$ cat src/rtl/branch_predictor_pkg.sv
// Shared definitions for the fetch-side branch predictor:
// saturating-counter states, counter type, default table size and PC step.
package branch_predictor_pkg;

    // 2-bit saturating direction counter
    typedef logic [1:0] bp_ctr_t;

    localparam bp_ctr_t BP_SNT = 2'd0;
    localparam bp_ctr_t BP_WNT = 2'd1;
    localparam bp_ctr_t BP_WT  = 2'd2;
    localparam bp_ctr_t BP_ST  = 2'd3;

    localparam int BP_ENTRIES_DEFAULT = 64;

    // Sequential fetch step
    localparam logic [31:0] INST_LENTH = 32'd4;

    // Counter MSB is the taken prediction
    function automatic logic bp_pred_taken(input bp_ctr_t ctr);
        return ctr[1];
    endfunction

endpackage

$ cat src/rtl/branch_predictor_if.sv
// Fetch lookup, execute resolution report and redirect request bundle.
// master = pipeline side, slave = predictor.
interface branch_predictor_if;

    logic [31:0] f_pc;
    logic        f_pred_taken;
    logic [31:0] f_pred_target;
    logic [31:0] f_pred_npc;

    logic        ex_valid;
    logic [31:0] ex_pc;
    logic        ex_is_br;
    logic        ex_is_br_taken;
    logic        ex_is_jump;
    logic [31:0] ex_dnpc;
    logic [31:0] ex_pred_npc;

    logic        redirect_valid;
    logic [31:0] redirect_pc;

    modport master (
        output f_pc,
        input  f_pred_taken, f_pred_target, f_pred_npc,
        output ex_valid, ex_pc, ex_is_br, ex_is_br_taken, ex_is_jump,
               ex_dnpc, ex_pred_npc,
        input  redirect_valid, redirect_pc
    );

    modport slave (
        input  f_pc,
        output f_pred_taken, f_pred_target, f_pred_npc,
        input  ex_valid, ex_pc, ex_is_br, ex_is_br_taken, ex_is_jump,
               ex_dnpc, ex_pred_npc,
        output redirect_valid, redirect_pc
    );

endinterface

$ cat src/rtl/branch_predictor_sat_ctr.sv
// bp_sat_ctr: combinational 2-bit saturating counter step.
module bp_sat_ctr
    import branch_predictor_pkg::*;
(
    input  bp_ctr_t ctr_i,
    input  logic    taken_i,
    output bp_ctr_t ctr_o
);

    // Move one step toward the resolved direction, clamping at SNT/ST
    always_comb begin
        ctr_o = ctr_i;
        if (taken_i) begin
            if (ctr_i != BP_ST) ctr_o = ctr_i + 2'd1;
        end else begin
            if (ctr_i != BP_SNT) ctr_o = ctr_i - 2'd1;
        end
    end

endmodule

$ cat src/rtl/branch_predictor.sv
// branch_predictor: direct-mapped 2-bit counter table + BTB next-PC predictor.
// Lookup is combinational on f_pc; training and the mispredict redirect come
// from the execute report. Optional statistics counters with BP_STATS_EN.
// ENTRIES must be a power of two, at least 4.
module branch_predictor
    import branch_predictor_pkg::*;
#(
    parameter int ENTRIES = BP_ENTRIES_DEFAULT
) (
    input  logic               clk,
    input  logic               rst_n,
    branch_predictor_if.slave  bus
`ifdef BP_STATS_EN
    ,
    output logic [31:0]        stat_br_cnt,
    output logic [31:0]        stat_mispred_cnt
`endif
);

    localparam int IDX_W = $clog2(ENTRIES);
    localparam int TAG_W = 30 - IDX_W;

    logic [ENTRIES-1:0] valid_q, valid_d;
    bp_ctr_t            ctr_q    [ENTRIES];
    bp_ctr_t            ctr_d    [ENTRIES];
    logic [TAG_W-1:0]   tag_q    [ENTRIES];
    logic [TAG_W-1:0]   tag_d    [ENTRIES];
    logic [31:0]        target_q [ENTRIES];
    logic [31:0]        target_d [ENTRIES];

    logic               redirect_valid_q, redirect_valid_d;
    logic [31:0]        redirect_pc_q, redirect_pc_d;

    logic [IDX_W-1:0]   f_idx, ex_idx;
    logic [TAG_W-1:0]   f_tag, ex_tag;
    logic               f_hit, ex_hit;
    logic [31:0]        f_seq_pc;
    bp_ctr_t            ex_ctr_next;
    logic               mispred;

    logic               unused_pc_lsbs;
    assign unused_pc_lsbs = ^{bus.f_pc[1:0], bus.ex_pc[1:0]};

    assign f_idx  = bus.f_pc[IDX_W+1:2];
    assign f_tag  = bus.f_pc[31:IDX_W+2];
    assign ex_idx = bus.ex_pc[IDX_W+1:2];
    assign ex_tag = bus.ex_pc[31:IDX_W+2];

    assign f_hit  = valid_q[f_idx] && (tag_q[f_idx] == f_tag);
    assign ex_hit = valid_q[ex_idx] && (tag_q[ex_idx] == ex_tag);

    // Wraps modulo 2^32, so the last word of the address space yields 0
    assign f_seq_pc = bus.f_pc + INST_LENTH;

    // Lookup reads registered state only, so a same-cycle update is not seen
    assign bus.f_pred_taken  = f_hit && bp_pred_taken(ctr_q[f_idx]);
    assign bus.f_pred_target = f_hit ? target_q[f_idx] : f_seq_pc;
    assign bus.f_pred_npc    = bus.f_pred_taken ? bus.f_pred_target : f_seq_pc;

    bp_sat_ctr u_sat_ctr (
        .ctr_i   (ctr_q[ex_idx]),
        .taken_i (bus.ex_is_br_taken),
        .ctr_o   (ex_ctr_next)
    );

    // Table training from the execute report; a tag mismatch is a miss and
    // allocation simply evicts whatever lived at that index
    always_comb begin
        valid_d  = valid_q;
        ctr_d    = ctr_q;
        tag_d    = tag_q;
        target_d = target_q;
        if (bus.ex_valid) begin
            if (bus.ex_is_jump) begin
                valid_d[ex_idx]  = 1'b1;
                tag_d[ex_idx]    = ex_tag;
                target_d[ex_idx] = bus.ex_dnpc;
                ctr_d[ex_idx]    = BP_ST;
            end else if (bus.ex_is_br) begin
                if (ex_hit) begin
                    ctr_d[ex_idx] = ex_ctr_next;
                    if (bus.ex_is_br_taken) target_d[ex_idx] = bus.ex_dnpc;
                end else if (bus.ex_is_br_taken) begin
                    valid_d[ex_idx]  = 1'b1;
                    tag_d[ex_idx]    = ex_tag;
                    target_d[ex_idx] = bus.ex_dnpc;
                    ctr_d[ex_idx]    = BP_WT;
                end
            end
        end
    end

    // Any class whose resolved next PC differs from what fetch used redirects
    assign mispred = bus.ex_valid && (bus.ex_dnpc != bus.ex_pred_npc);

    // Redirect request next state; the PC holds between pulses
    always_comb begin
        redirect_valid_d = mispred;
        redirect_pc_d    = redirect_pc_q;
        if (mispred) redirect_pc_d = bus.ex_dnpc;
    end

    // Valid bits, counters and redirect register with async reset
    always_ff @(posedge clk or negedge rst_n) begin
        if (!rst_n) begin
            valid_q          <= '0;
            for (int i = 0; i < ENTRIES; i++) ctr_q[i] <= BP_WNT;
            redirect_valid_q <= 1'b0;
            redirect_pc_q    <= 32'h0;
        end else begin
            valid_q          <= valid_d;
            ctr_q            <= ctr_d;
            redirect_valid_q <= redirect_valid_d;
            redirect_pc_q    <= redirect_pc_d;
        end
    end

    // Tag and target storage is qualified by valid, so it needs no reset
    always_ff @(posedge clk) begin
        tag_q    <= tag_d;
        target_q <= target_d;
    end

    assign bus.redirect_valid = redirect_valid_q;
    assign bus.redirect_pc    = redirect_pc_q;

`ifdef BP_STATS_EN
    logic [31:0] stat_br_cnt_q, stat_br_cnt_d;
    logic [31:0] stat_mispred_cnt_q, stat_mispred_cnt_d;

    // Free-running event counters, wrapping at 2^32
    always_comb begin
        stat_br_cnt_d      = stat_br_cnt_q;
        stat_mispred_cnt_d = stat_mispred_cnt_q;
        if (bus.ex_valid && (bus.ex_is_br || bus.ex_is_jump))
            stat_br_cnt_d = stat_br_cnt_q + 32'd1;
        if (mispred)
            stat_mispred_cnt_d = stat_mispred_cnt_q + 32'd1;
    end

    // Statistics registers
    always_ff @(posedge clk or negedge rst_n) begin
        if (!rst_n) begin
            stat_br_cnt_q      <= 32'h0;
            stat_mispred_cnt_q <= 32'h0;
        end else begin
            stat_br_cnt_q      <= stat_br_cnt_d;
            stat_mispred_cnt_q <= stat_mispred_cnt_d;
        end
    end

    assign stat_br_cnt      = stat_br_cnt_q;
    assign stat_mispred_cnt = stat_mispred_cnt_q;
`endif

`ifndef SYNTHESIS
    // A report cannot be both a conditional branch and a jump
    a_br_jump_exclusive: assert property (
        @(posedge clk) disable iff (!rst_n)
        bus.ex_valid |-> !(bus.ex_is_br && bus.ex_is_jump)
    );
`endif

endmodule

$ cat src/flat_wrapper.sv
// flat-port wrapper written by rule: the top's interface ports become plain ports
module branch_predictor_flat import branch_predictor_pkg::*;
#(
    parameter int ENTRIES = BP_ENTRIES_DEFAULT
)
  (clk, rst_n, bus_f_pc, bus_f_pred_taken, bus_f_pred_target, bus_f_pred_npc, bus_ex_valid, bus_ex_pc, bus_ex_is_br, bus_ex_is_br_taken, bus_ex_is_jump, bus_ex_dnpc, bus_ex_pred_npc, bus_redirect_valid, bus_redirect_pc);
  branch_predictor_if bus_i ();
  input  logic clk;
  input  logic rst_n;
  input wire logic [$bits(bus_i.f_pc)-1:0] bus_f_pc;
  output wire logic [$bits(bus_i.f_pred_taken)-1:0] bus_f_pred_taken;
  output wire logic [$bits(bus_i.f_pred_target)-1:0] bus_f_pred_target;
  output wire logic [$bits(bus_i.f_pred_npc)-1:0] bus_f_pred_npc;
  input wire logic [$bits(bus_i.ex_valid)-1:0] bus_ex_valid;
  input wire logic [$bits(bus_i.ex_pc)-1:0] bus_ex_pc;
  input wire logic [$bits(bus_i.ex_is_br)-1:0] bus_ex_is_br;
  input wire logic [$bits(bus_i.ex_is_br_taken)-1:0] bus_ex_is_br_taken;
  input wire logic [$bits(bus_i.ex_is_jump)-1:0] bus_ex_is_jump;
  input wire logic [$bits(bus_i.ex_dnpc)-1:0] bus_ex_dnpc;
  input wire logic [$bits(bus_i.ex_pred_npc)-1:0] bus_ex_pred_npc;
  output wire logic [$bits(bus_i.redirect_valid)-1:0] bus_redirect_valid;
  output wire logic [$bits(bus_i.redirect_pc)-1:0] bus_redirect_pc;
  assign bus_i.f_pc = bus_f_pc;
  assign bus_f_pred_taken = bus_i.f_pred_taken;
  assign bus_f_pred_target = bus_i.f_pred_target;
  assign bus_f_pred_npc = bus_i.f_pred_npc;
  assign bus_i.ex_valid = bus_ex_valid;
  assign bus_i.ex_pc = bus_ex_pc;
  assign bus_i.ex_is_br = bus_ex_is_br;
  assign bus_i.ex_is_br_taken = bus_ex_is_br_taken;
  assign bus_i.ex_is_jump = bus_ex_is_jump;
  assign bus_i.ex_dnpc = bus_ex_dnpc;
  assign bus_i.ex_pred_npc = bus_ex_pred_npc;
  assign bus_redirect_valid = bus_i.redirect_valid;
  assign bus_redirect_pc = bus_i.redirect_pc;
  branch_predictor #(.ENTRIES(ENTRIES)) u_core (.clk(clk), .rst_n(rst_n), .bus(bus_i));
endmodule
$ cat config.mk
export PLATFORM = ihp-sg13g2
export DESIGN_NAME = branch_predictor_flat
export DESIGN_NICKNAME = d
export VERILOG_FILES = /design/src/rtl/branch_predictor_pkg.sv /design/src/rtl/branch_predictor_if.sv /design/src/rtl/branch_predictor_sat_ctr.sv /design/src/rtl/branch_predictor.sv /design/src/flat_wrapper.sv
export SDC_FILE = /design/constraint.sdc
export NUM_CORES = 2
export LEC_CHECK = 0
export BUFFER_PORTS_ARGS = -buffer_cell sg13g2_buf_2
export CAP_MARGIN = 20
export CELL_PAD_IN_SITES_DETAIL_PLACEMENT = 0
export CELL_PAD_IN_SITES_GLOBAL_PLACEMENT = 2
export CORE_ASPECT_RATIO = 1.5
export CORE_UTILIZATION = 40
export CTS_CLUSTER_SIZE = 5
export DETAILED_ROUTE_END_ITERATION = 16
export PLACE_DENSITY = 0.75
export SKIP_LAST_GASP = 1
export SYNTH_ARGS = -nofsm -noshare
export SYNTH_HDL_FRONTEND = slang
export SYNTH_SLANG_ARGS = --single-unit
$ cat constraint.sdc
create_clock -name clk -period 4.58 [get_ports clk]
set_input_delay 0.229 -clock clk [delete_from_list [all_inputs] [get_ports clk]]
set_output_delay 0.229 -clock clk [all_outputs]
set_load 0.005 [all_outputs]
==> results_dict.tcl <==
set metrics [dict create \
    fmax_mhz 224 \
    crit_top_cell "buf_2" \
    final_util_pct 48.8 \
    postPlaceCellArea_mm2 0.391 \
    finalSetupViolCount 0 \
    areaGrowthSynthToFinish_pct 21.8 \
    antenna_left 0 \
    final_area_mm2 0.436 \
    io-pin-count 232 \
    drv_fanout 11 \
    top_usage_layer "Metal2" \
    worstPathCellList "buf_2, buf_2, buf_4, buf_4, buf_1, mux4_1, a22oi_1, nand2_1, a22oi_1, o21ai_1, xnor2_1, nand4_1, buf_2, nor4_2, buf_4, nand2_2, buf_8, buf_8, mux2_1, buf_2" \
    clockBufferDepth 5 \
    crit_slowest_cell "nor4_2" \
    grt_usage_pct 14.0 \
    drt_wl_total_um 1080000 \
    grt_overflow 0 \
    layout.nets 19600 \
    drc 0 \
    yosysSeqAreaShare_pct 52.1 \
    hold_path_class "in2reg" \
    die_w_um 807 \
    synth_seq_cells 3809 \
    mostFrequentLayoutCells "mux2_1 (4,139), dfrbpq_1 (3,805), tiehi (3,584)" \
    htreeDepth 7 \
    slew_headroom_pct 64.8 \
    fillers 47800 \
    avgSynthCellArea_um2 26.3 \
    gr-usage-metal3_pct 20.1 \
    yosysWarningCount 1 \
    cts_tree "built" \
    skew_ns 0.0299 \
    violations "fanout limit" \
    placementRows 306 \
    vias_per_cell 7.03 \
    muxShareOfSynthArea_pct 33.1 \
    end_kind "primary output" \
    die-area_mm2 0.964 \
    cts_buffers 959 \
    synth_compound_area_share_pct 3.94 \
    max_cap_violations 0 \
    grt_pass1_wl_um 1430000 \
    hold_violations 0 \
    gp_congestion 0.571 \
    design.core.area_mm2 0.893 \
    maxSlewViolCount 0 \
    drt_iter0_drc 12600 \
    worstPathArrival_ns 4.24 \
    hold_ws_ns 0.254 \
    synth_comb_area_leader "multiplexers" \
    crit_fanout 8 \
    antenna_found_initial 91 \
    final.period_utilization_pct 97.6 \
    use_metal2_pct 35.0 \
    vias 137000 \
    min_period_ns 4.47 \
    layout-drive-gt1-share_pct 11.5 \
    mostFrequentLayoutCell "mux2_1" \
    leakage_nw 32000 \
    required_ns 4.35 \
    worstSetupPathType "in2out" \
    cp-start-kind "input port" \
    nWellTaps 0 \
    portBuffers 229 \
    grtUsagemetal4_pct 2.34 \
    tns_ns 0 \
    post_drt_wl_per_cell_um 55.4 \
    syn_area_mm2 0.358 \
    synth.distinct_cells 37 \
    critPathBufInv 10 \
    path_clk_slew_ns 0.02 \
    syn_inst 13600 \
    dp_hpwl_um 836000 \
    grt_pass1_vias 136000 \
    yosys.area_share.simple_pct 3.51 \
    ir_drop_mv 7.15 \
    grt_max_degree 17 \
    crit_family "buffers and inverters" \
    initial_utilization_pct 40.1 \
    drtPass1Iterations 5 \
    synth_xor_area_share_pct 0.341 \
    die_h_um 1190 \
    cts-root-buf "buf_16" \
    clk_latency_ns 0.61 \
    worst_pin_slew_ns 0.883 \
    cts_num_sinks 3809 \
    status "finished, violations left" \
    power_density_mw_per_mm2 235 \
    slowest_delay_ns 0.60 \
]
synthesized netlist by cell type:
cell type | n | area share [%]
buf_1 | 841 | 1.7
or3_1 | 31 | 0.11
a221oi_1 | 217 | 0.88
nand3_1 | 115 | 0.29
mux2_1 | 4139 | 21
or2_1 | 79 | 0.20
dfrbpq_1 | 3809 | 52
nor3_1 | 37 | 0.094
or4_1 | 10 | 0.041
nor2_1 | 340 | 0.69
a22oi_1 | 438 | 1.3
mux4_1 | 1138 | 12
inv_1 | 57 | 0.087
nor4_2 | 4 | 0.024
xnor2_1 | 34 | 0.14
nand2b_2 | 15 | 0.061
a21o_1 | 72 | 0.26
tiehi | 1 | 0.0020
a21oi_1 | 240 | 0.61
xor2_1 | 50 | 0.20
nand2_1 | 228 | 0.46
and4_1 | 17 | 0.069
nor4_1 | 33 | 0.10
nand2_2 | 35 | 0.11
nor2b_1 | 55 | 0.14
buf_4 | 194 | 0.79
nand3b_1 | 20 | 0.071
and2_1 | 64 | 0.16
nor3_2 | 1 | 0.0046
buf_8 | 182 | 1.2
nor2_2 | 2 | 0.0061
and3_1 | 18 | 0.064
nand2b_1 | 240 | 0.61
buf_2 | 223 | 0.57
o21ai_1 | 342 | 0.87
buf_16 | 207 | 2.6
nand4_1 | 68 | 0.21
routing by layer:
metal   wire [um]  vias up
Metal5       1950        -
Metal4      93600      194
Metal2     553000    67200
Metal1          -    63300
Metal3     430000     5915
area by class of cell:
cell class | count | area [um^2] | area share, %
repair buffers | 2923 | 32600 | 7.48
tie cells | 3584 | 26000 | 5.97
flip-flops and latches | 3809 | 187000 | 42.8
clock inverters | 1 | 5.44 | 0.00125
clock buffers | 965 | 43800 | 10.0
multi-input cells | 8082 | 146000 | 33.6
inverters | 57 | 312 | 0.0716
diodes | 27 | 147 | 0.0337
final timing paths:
path,start,to,slack (ns),cells after the start
hold / removal,bus_ex_pc[18],u_core.tag_q[514]$_DFFE_PP_,0.25,3
hold reg to reg,u_core.valid_q[35]$_DFFE_PN0P_,u_core.valid_q[35]$_DFFE_PN0P_,0.29,1
setup / recovery,bus_f_pc[4],bus_f_pred_npc[13],0.11,20
max in group asynchronous,rst_n,u_core.valid_q[59]$_DFFE_PN0P_,2.98,6
min in group asynchronous,rst_n,u_core.ctr_q[36]$_DFFE_PN1P_,0.56,3
setup reg to reg,u_core.tag_q[917]$_DFFE_PP_,u_core.ctr_q[78]$_DFFE_PN1P_,1.15,17
power by group:
part | total [mW] | switching, mW | internal [mW]
clock network | 43.6 | 13.0 | 30.6
logic | 7.84 | 3.72 | 4.11
registers | 51.1 | 1.49 | 49.6
cells by family (layout without fill, tap and decap cells):
group	Yosys count	count (layout)
compound gates	1309	1309
mux	5277	5277
simple gates	1412	1412
buf+inv	1704	3946
flops	3809	3809
xor+xnor	84	84
other cells	1	3611
tightest hold or removal path, stage by stage:
cell and delay (ns):
buf_2 0.20, buf_1 0.21, mux2_1 0.14
sequential cells by signal (all words and copies together) (netlist names):
name,cells
u_core.bus.redirect_pc,32
u_core.bus.redirect_valid,1
u_core.ctr_q,128
u_core.tag_q,1536
u_core.target_q,2048
u_core.valid_q,64
repair_timing:
action                     in CTS  in global routing
pin swaps                       5                 11
resized for setup              21                 37
setup buffers                   1                  2
hold buffers                   66                  1
hold endpoints to repair      735                  1
setup endpoints to repair      64                 64
metrics by stage:
stage                     worst slack [ns]  power [mW]  instances
after floorplan                       2.07        56.3      17200
after global placement              -0.878        58.9      18400
after detailed placement            -0.972        59.1      18400
after CTS                         0.000379         102      19400
after global routing               -0.0113         105      19400
final                                0.109         103      19400
(Power assumes the default switching activity.)
